**src/rtl/input_line_streamer_if.sv**
```systemverilog
// input_line_streamer_if
//   Output stream bundle of one input_line_streamer channel.
//   master : streamer side  (drives out_valid/out_pos/out_val/out_last, samples out_ready)
//   slave  : consumer side  (samples entry signals, drives out_ready)
//   out_valid  entry on out_pos/out_val is valid
//   out_ready  consumer accepts the entry
//   out_pos    absolute position (running sum of deltas)
//   out_val    entry value
//   out_last   entry is the final one of the line
interface input_line_streamer_if #(
  parameter int unsigned POS_W = 8,
  parameter int unsigned VAL_W = 8
);
  logic             out_valid;
  logic             out_ready;
  logic [POS_W-1:0] out_pos;
  logic [VAL_W-1:0] out_val;
  logic             out_last;

  modport master (output out_valid, output out_pos, output out_val, output out_last,
                  input  out_ready);
  modport slave  (input  out_valid, input  out_pos, input  out_val, input  out_last,
                  output out_ready);
endinterface

```
**src/rtl/input_line_streamer.sv**
```systemverilog
// input_line_streamer
//   Holds one input line of delta-encoded {delta, value} entries and streams them
//   to the APE array with absolute positions (running sum of deltas, mod 2^POS_W).
//   One entry per two cycles; line_finished is high whenever the channel is idle.
// Ports
//   clock, reset     clock; synchronous active-high reset
//   wr_en/wr_addr/wr_data  buffer write, accepted only while idle
//   wr_drop          combinational pulse: current write ignored (busy)
//   line_len         entry count, sampled with an accepted in_line_start
//   in_line_start    one-cycle start pulse
//   line_finished    level: line done / idle
//   out_if           output stream (master modport)
module input_line_streamer #(
  parameter int unsigned DEPTH   = 64,
  parameter int unsigned DELTA_W = 4,
  parameter int unsigned VAL_W   = 8,
  parameter int unsigned POS_W   = 8,
  parameter int unsigned LEN_W   = $clog2(DEPTH + 1)
) (
  input  logic                       clock,
  input  logic                       reset,
  input  logic                       wr_en,
  input  logic [$clog2(DEPTH)-1:0]   wr_addr,
  input  logic [DELTA_W+VAL_W-1:0]   wr_data,
  output logic                       wr_drop,
  input  logic [LEN_W-1:0]           line_len,
  input  logic                       in_line_start,
  output logic                       line_finished,
  input_line_streamer_if.master      out_if
);

  localparam int unsigned AW = $clog2(DEPTH);
  localparam logic [LEN_W-1:0] DEPTH_LEN = LEN_W'(DEPTH);

  typedef enum logic [1:0] {IDLE, FETCH, STREAM} state_t;

  state_t state_q, state_d;

  logic [DELTA_W+VAL_W-1:0] mem [DEPTH];
  logic [DELTA_W+VAL_W-1:0] rd_entry;

  logic [AW-1:0]    rd_ptr_q, rd_ptr_d;
  logic [LEN_W-1:0] len_q, len_d;
  logic [POS_W-1:0] acc_q, acc_d;
  logic             out_valid_q, out_valid_d;
  logic [POS_W-1:0] out_pos_q, out_pos_d;
  logic [VAL_W-1:0] out_val_q, out_val_d;
  logic             out_last_q, out_last_d;
  logic             line_finished_q, line_finished_d;

  logic wr_accept;
  logic handshake;

  // State register
  always_ff @(posedge clock) begin
    if (reset) state_q <= IDLE;
    else       state_q <= state_d;
  end

  // Next-state logic
  always_comb begin
    state_d = state_q;
    unique case (state_q)
      IDLE:    if (in_line_start && line_len != '0) state_d = FETCH;
      FETCH:   state_d = STREAM;
      STREAM:  if (out_if.out_ready) state_d = out_last_q ? IDLE : FETCH;
      default: state_d = IDLE;
    endcase
  end

  // FSM outputs
  always_comb begin
    wr_accept = wr_en && (state_q == IDLE);
    wr_drop   = wr_en && (state_q != IDLE);
    handshake = (state_q == STREAM) && out_valid_q && out_if.out_ready;
  end

  always_ff @(posedge clock) begin
    if (wr_accept) mem[wr_addr] <= wr_data;
  end

  // Write and read use the same edge ordering: a write accepted together with a
  // start has landed before the FETCH cycle reads the array.
  assign rd_entry = mem[rd_ptr_q];

  // The out_* registers double as the read-data register of the synchronous
  // read, so they hold their value across stalls and after the handshake.
  always_comb begin
    rd_ptr_d        = rd_ptr_q;
    len_d           = len_q;
    acc_d           = acc_q;
    out_valid_d     = out_valid_q;
    out_pos_d       = out_pos_q;
    out_val_d       = out_val_q;
    out_last_d      = out_last_q;
    line_finished_d = line_finished_q;
    unique case (state_q)
      IDLE: begin
        line_finished_d = 1'b1;
        if (in_line_start) begin
          len_d           = (line_len > DEPTH_LEN) ? DEPTH_LEN : line_len;
          acc_d           = '0;
          rd_ptr_d        = '0;
          line_finished_d = 1'b0;
        end
      end
      FETCH: begin
        out_valid_d = 1'b1;
        out_pos_d   = acc_q + POS_W'(rd_entry[VAL_W +: DELTA_W]);
        out_val_d   = rd_entry[VAL_W-1:0];
        out_last_d  = (LEN_W'(rd_ptr_q) == len_q - LEN_W'(1));
      end
      STREAM: begin
        if (handshake) begin
          out_valid_d = 1'b0;
          acc_d       = out_pos_q;
          if (out_last_q) line_finished_d = 1'b1;
          else            rd_ptr_d        = rd_ptr_q + AW'(1);
        end
      end
      default: ;
    endcase
  end

  always_ff @(posedge clock) begin
    if (reset) begin
      rd_ptr_q        <= '0;
      len_q           <= '0;
      acc_q           <= '0;
      out_valid_q     <= 1'b0;
      out_pos_q       <= '0;
      out_val_q       <= '0;
      out_last_q      <= 1'b0;
      line_finished_q <= 1'b1;
    end else begin
      rd_ptr_q        <= rd_ptr_d;
      len_q           <= len_d;
      acc_q           <= acc_d;
      out_valid_q     <= out_valid_d;
      out_pos_q       <= out_pos_d;
      out_val_q       <= out_val_d;
      out_last_q      <= out_last_d;
      line_finished_q <= line_finished_d;
    end
  end

  assign out_if.out_valid = out_valid_q;
  assign out_if.out_pos   = out_pos_q;
  assign out_if.out_val   = out_val_q;
  assign out_if.out_last  = out_last_q;
  assign line_finished    = line_finished_q;

endmodule
```
**src/flat_wrapper.sv**
```systemverilog
// flat-port wrapper written by rule: the top's interface ports become plain ports
module input_line_streamer_flat 
#(
  parameter int unsigned DEPTH   = 64,
  parameter int unsigned DELTA_W = 4,
  parameter int unsigned VAL_W   = 8,
  parameter int unsigned POS_W   = 8,
  parameter int unsigned LEN_W   = $clog2(DEPTH + 1)
)
  (clock, reset, wr_en, wr_addr, wr_data, wr_drop, line_len, in_line_start, line_finished, out_if_out_valid, out_if_out_pos, out_if_out_val, out_if_out_last, out_if_out_ready);
  input_line_streamer_if #(.POS_W(POS_W), .VAL_W(VAL_W)) out_if_i ();
  input  logic clock;
  input  logic reset;
  input  logic wr_en;
  input  logic [$clog2(DEPTH)-1:0] wr_addr;
  input  logic [DELTA_W+VAL_W-1:0] wr_data;
  output logic wr_drop;
  input  logic [LEN_W-1:0] line_len;
  input  logic in_line_start;
  output logic line_finished;
  output wire logic [$bits(out_if_i.out_valid)-1:0] out_if_out_valid;
  output wire logic [$bits(out_if_i.out_pos)-1:0] out_if_out_pos;
  output wire logic [$bits(out_if_i.out_val)-1:0] out_if_out_val;
  output wire logic [$bits(out_if_i.out_last)-1:0] out_if_out_last;
  input wire logic [$bits(out_if_i.out_ready)-1:0] out_if_out_ready;
  assign out_if_out_valid = out_if_i.out_valid;
  assign out_if_out_pos = out_if_i.out_pos;
  assign out_if_out_val = out_if_i.out_val;
  assign out_if_out_last = out_if_i.out_last;
  assign out_if_i.out_ready = out_if_out_ready;
  input_line_streamer #(.DEPTH(DEPTH), .DELTA_W(DELTA_W), .VAL_W(VAL_W), .POS_W(POS_W), .LEN_W(LEN_W)) u_core (.clock(clock), .reset(reset), .wr_en(wr_en), .wr_addr(wr_addr), .wr_data(wr_data), .wr_drop(wr_drop), .line_len(line_len), .in_line_start(in_line_start), .line_finished(line_finished), .out_if(out_if_i));
endmodule
```
**config.mk**
```make
export PLATFORM = ihp-sg13g2
export DESIGN_NAME = input_line_streamer_flat
export DESIGN_NICKNAME = d
export VERILOG_FILES = /design/src/rtl/input_line_streamer_if.sv /design/src/rtl/input_line_streamer.sv /design/src/flat_wrapper.sv
export SDC_FILE = /design/constraint.sdc
export NUM_CORES = 1
export LEC_CHECK = 0
export ABC_AREA = 1
export ABC_CLOCK_PERIOD_IN_PS = 3400
export BUFFER_PORTS_ARGS = -buffer_cell sg13g2_buf_2
export CAP_MARGIN = 10
export CORE_ASPECT_RATIO = 0.5
export CORE_MARGIN = 22
export CORE_UTILIZATION = 25
export CTS_CLUSTER_DIAMETER = 60
export CTS_CLUSTER_SIZE = 7
export DETAILED_ROUTE_END_ITERATION = 10
export PLACE_DENSITY = 0.36
export SLEW_MARGIN = 0
export SYNTH_ARGS = -nofsm -noshare
export SYNTH_HDL_FRONTEND = slang
export SYNTH_SLANG_ARGS = --single-unit
```
**constraint.sdc**
```tcl
create_clock -name clock -period 3.4 [get_ports clock]
set_input_delay 0.17 -clock clock [delete_from_list [all_inputs] [get_ports clock]]
set_output_delay 0.17 -clock clock [all_outputs]
set_load 0.02 [all_outputs]
```
==> key figures <==
Finish
  • # nets final: ~5800
  • Most common cell after layout, fill and taps aside: nand2_1
  • Most frequent cells in the layout: nand2_1, o21ai_1, dfrbpq_1, tiehi, buf_1
  • Syn-to-layout area delta: 20.6%
  • Core Util, Final: 0.303
  • Share of cells above drive strength 1: 0.0550

Setup path
  • Critical Path AT: 3.22 ns
  • Reg-to-Reg End: u_core.out_if.out_val[6]
  • Worst R2R Setup Slack: approximately 0.47 ns
  • Worst Setup End Kind: register
  • Critical Path RT: 3.69 ns
  • Worst R2R Path Depth: 13
  • Setup CP Type: register to register
  • Nature of the critical path startpoint: register
  • CP Max Fanout: 8

Min path
  • WHS Endpoint: u_core.mem[60][2]
  • Min-delay worst type: input port to register
  • Hold Startpoint: wr_data[2]
  • Hold Crit Depth: 3

CTS
  • Post-CTS Setup Repair Bufs: 0
  • Latest clock arrival within the worst-skew pair: 0.43 ns
  • H-tree depth: 5
  • Cts bufs inserted: around 170
  • CTS tree: built
  • CTS Sinks: 816
  • Clk pin slew, worst setup/hold paths: about 0.02 ns
  • Clock buffer depth: 4
  • Clk root buf: buf_16
  • Cts repair resizes: 0

Synthesis
  • Top FF cell, synth: dfrbpq_1
  • Seq cells post-synth: 816
  • Main combinational cell family by area after synthesis: simple AND/OR/NAND/NOR gates
  • Compound-Gate Fraction of Synth Area: 0.181
  • Register area share after synthesis: 0.553
  • Distinct cells, synth: 34
  • XOR/XNOR Fraction of Synth Area: 0.00322
  • Fraction of the mapped netlist area in simple logic gates: 0.182
  • Mux contribution to synthesized area: 0.000502
  • Yosys warning total: 1
  • Post-synth top area share: 0.553
  • Mapped Area: 0.0722 mm^2
  • Leading area contributor after synthesis: dfrbpq_1
  • Gate Count Post-Synth: 4545
  • Largest cells by area after synthesis: dfrbpq_1, o21ai_1, nand2_1
  • Synth Area per Inst: 15.9 um^2

Global route
  • Overall Global Routing Usage: 0.0768
  • First-pass GRT wire length: 291000 um
  • Maximum number of pins on one net before global-route repair: 17
  • Vias in the first global route: 35100
  • Initial antenna violation count: 2
  • GR Overflow Total: 0

Placed design
  • Place WS: around 0.36 ns
  • Hpwl dp: 157000 um
  • Final RePlAce weighted congestion: about 0.46
  • Count of input and output buffers: 49

Timing
  • Final WS setup: 0.473 ns
  • Final period util: 0.861
  • Max-slew headroom: 0.700
  • Setup violations, final: 0
  • Tmin final: around 2.9 ns
  • Pins Over Slew Limit: 0
  • RSZ-0062 raised after global routing: false
  • Slew @ Worst Pin: 0.753 ns
  • Max-fanout violation count: 2
  • Setup TNS: 0 ns
  • Fmax: 0.342 GHz
  • Final Hold Violating Endpoints: 0
  • Worst Skew: 0.0121 ns

Run
  • Maxcap violations: 0

Die
  • Starting Density: 0.251
  • Die ar.: 0.341 mm^2
  • Tapcells: 0
  • Num rows: 100
  • Die X: 804 um
  • IO Count: 50
  • Die Ht: 424 um
  • Core area: 0.287 mm^2

Detailed routing
  • Pre-antenna DRT Iters: 4
  • Final wirelength: between 200000 and 250000 um
  • Vias: 33500
  • DRC: 0
  • Routed wire length per instance: 35.6 um
  • Initial DRC Count: between 1000 and 1500
  • Vias per cell: 5.79
  • Post-route ant nets: 0

Pwr
  • PD cells: 320 mW/mm^2
  • Internal power: 22.8 mW
  • Part of the power in registers: 0.534
  • Max VDD drop: around 16000 uV
  • Gate power share: 0.059
  • Net Sw Frac: 0.182
  • Clock Power Share: 0.407
  • Leak pwr: 12900 nW
  • P_sw: 5.06 mW

Status
  • Failing checks: max-fanout violations
  • Status: complete, but fails checks
cells by family (layout without fill, tap and decap cells):
| logic type | Yosys count | in the layout |
|---|---|---|
| mux | 2 | 2 |
| buf+inv | 645 | 1062 |
| other cells | 1 | 818 |
| xor+xnor | 16 | 16 |
| flops | 816 | 816 |
| compound gates | 1389 | 1389 |
| simple gates | 1676 | 1676 |
cells in the mapped netlist, types with 3 or more instances:
library cell  count
nand4_1           3
nor2_1           90
nand3_1         243
a221oi_1         61
buf_1           390
nand3b_1          8
o21ai_1         969
nor3_1           59
nand2_2           8
a21oi_1         321
buf_16           19
buf_4            21
a22oi_1           9
nand2b_1        115
inv_1           156
a21o_1           27
nor4_1            5
nor2b_1          33
inv_2             4
buf_2            27
and3_1            9
buf_8            26
nand2_1        1098
xnor2_1          15
dfrbpq_1        816
cell type report:
class	instances	area (um^2)
fill	19300	200000
sequential	816	40000
multi-input combinational	3083	26500
clock buffer	182	8150
tie	816	5920
timing repair buffer	687	5440
inverter	162	914
clock inverter	31	192
antenna	2	10.9
worst max-delay path, cell delays in order (launching register included):
cell	delay [ns]
dfrbpq_1	0.37
buf_4	0.24
buf_2	0.18
buf_1	0.23
buf_1	0.18
buf_1	0.17
a21oi_1	0.09
a221oi_1	0.42
o21ai_1	0.17
nand3_1	0.14
nand3_1	0.33
a21oi_1	0.14
a21oi_1	0.06
nor2_1	0.07
how the worst max path moves through the flow:
stage / to / slack, ns
after floorplan: u_core.out_if.out_pos[7] / 1.58
after global placement: u_core.out_if.out_pos[7] / 0.31
after detailed placement: u_core.out_if.out_pos[7] / 0.36
after CTS: u_core.out_if.out_pos[7] / 0.35
after global routing: u_core.out_if.out_pos[7] / 0.15
final: u_core.out_if.out_val[6] / 0.47
routing by layer:
| layer | routed length [um] | share of wire | track usage |
|---|---|---|---|
| Metal2 | 97500 | 0.47 | 0.163 |
| Metal3 | 106000 | 0.51 | 0.145 |
| Metal4 | 2190 | 0.011 | 0.000254 |
| Metal5 | 333 | 0.0016 | 0.000401 |
sequential cells by signal (all words and copies together) (netlist names), named ones only:
register,flops
u_core.line_finished,1
u_core.state_q,2
u_core.out_if.out_valid,1
u_core.out_if.out_pos,8
u_core.mem,768
u_core.out_if.out_val,8
u_core.out_if.out_last,1
u_core.len_q,7
u_core.acc_q,8
u_core.rd_ptr_q,6
power groups by stage:
stage / registers [mW] / logic (mW) / clock network [mW]
finish: 14.9 / 1.63 / 11.3
global route: 14.9 / 1.88 / 11.9
CTS: 14.9 / 1.64 / 11.5
detailed placement: 15.0 / 1.62 / 0
global placement: 15.0 / 1.61 / 0
floorplan: 14.8 / 1.13 / 0
what timing repair did:
action                                  CTS  global route
endpoints found under the setup margin    0             0
hold buffers                             19             0
endpoints found under the hold margin    20             0
per-stage QoR:
step | instances | instance area, um^2 | power, mW | hold WS (ns)
after global placement | 5545 | 78400 | 16.6 | 0.276
final | 5779 | 87100 | 27.9 | 0.128
after detailed placement | 5545 | 78400 | 16.6 | 0.279
after floorplan | 5360 | 78100 | 15.9 | 0.266
after global routing | 5777 | 87100 | 28.7 | 0.000743
after CTS | 5777 | 87100 | 28.0 | 0.00777
No activity file was read; power rests on OpenSTA's default activity.
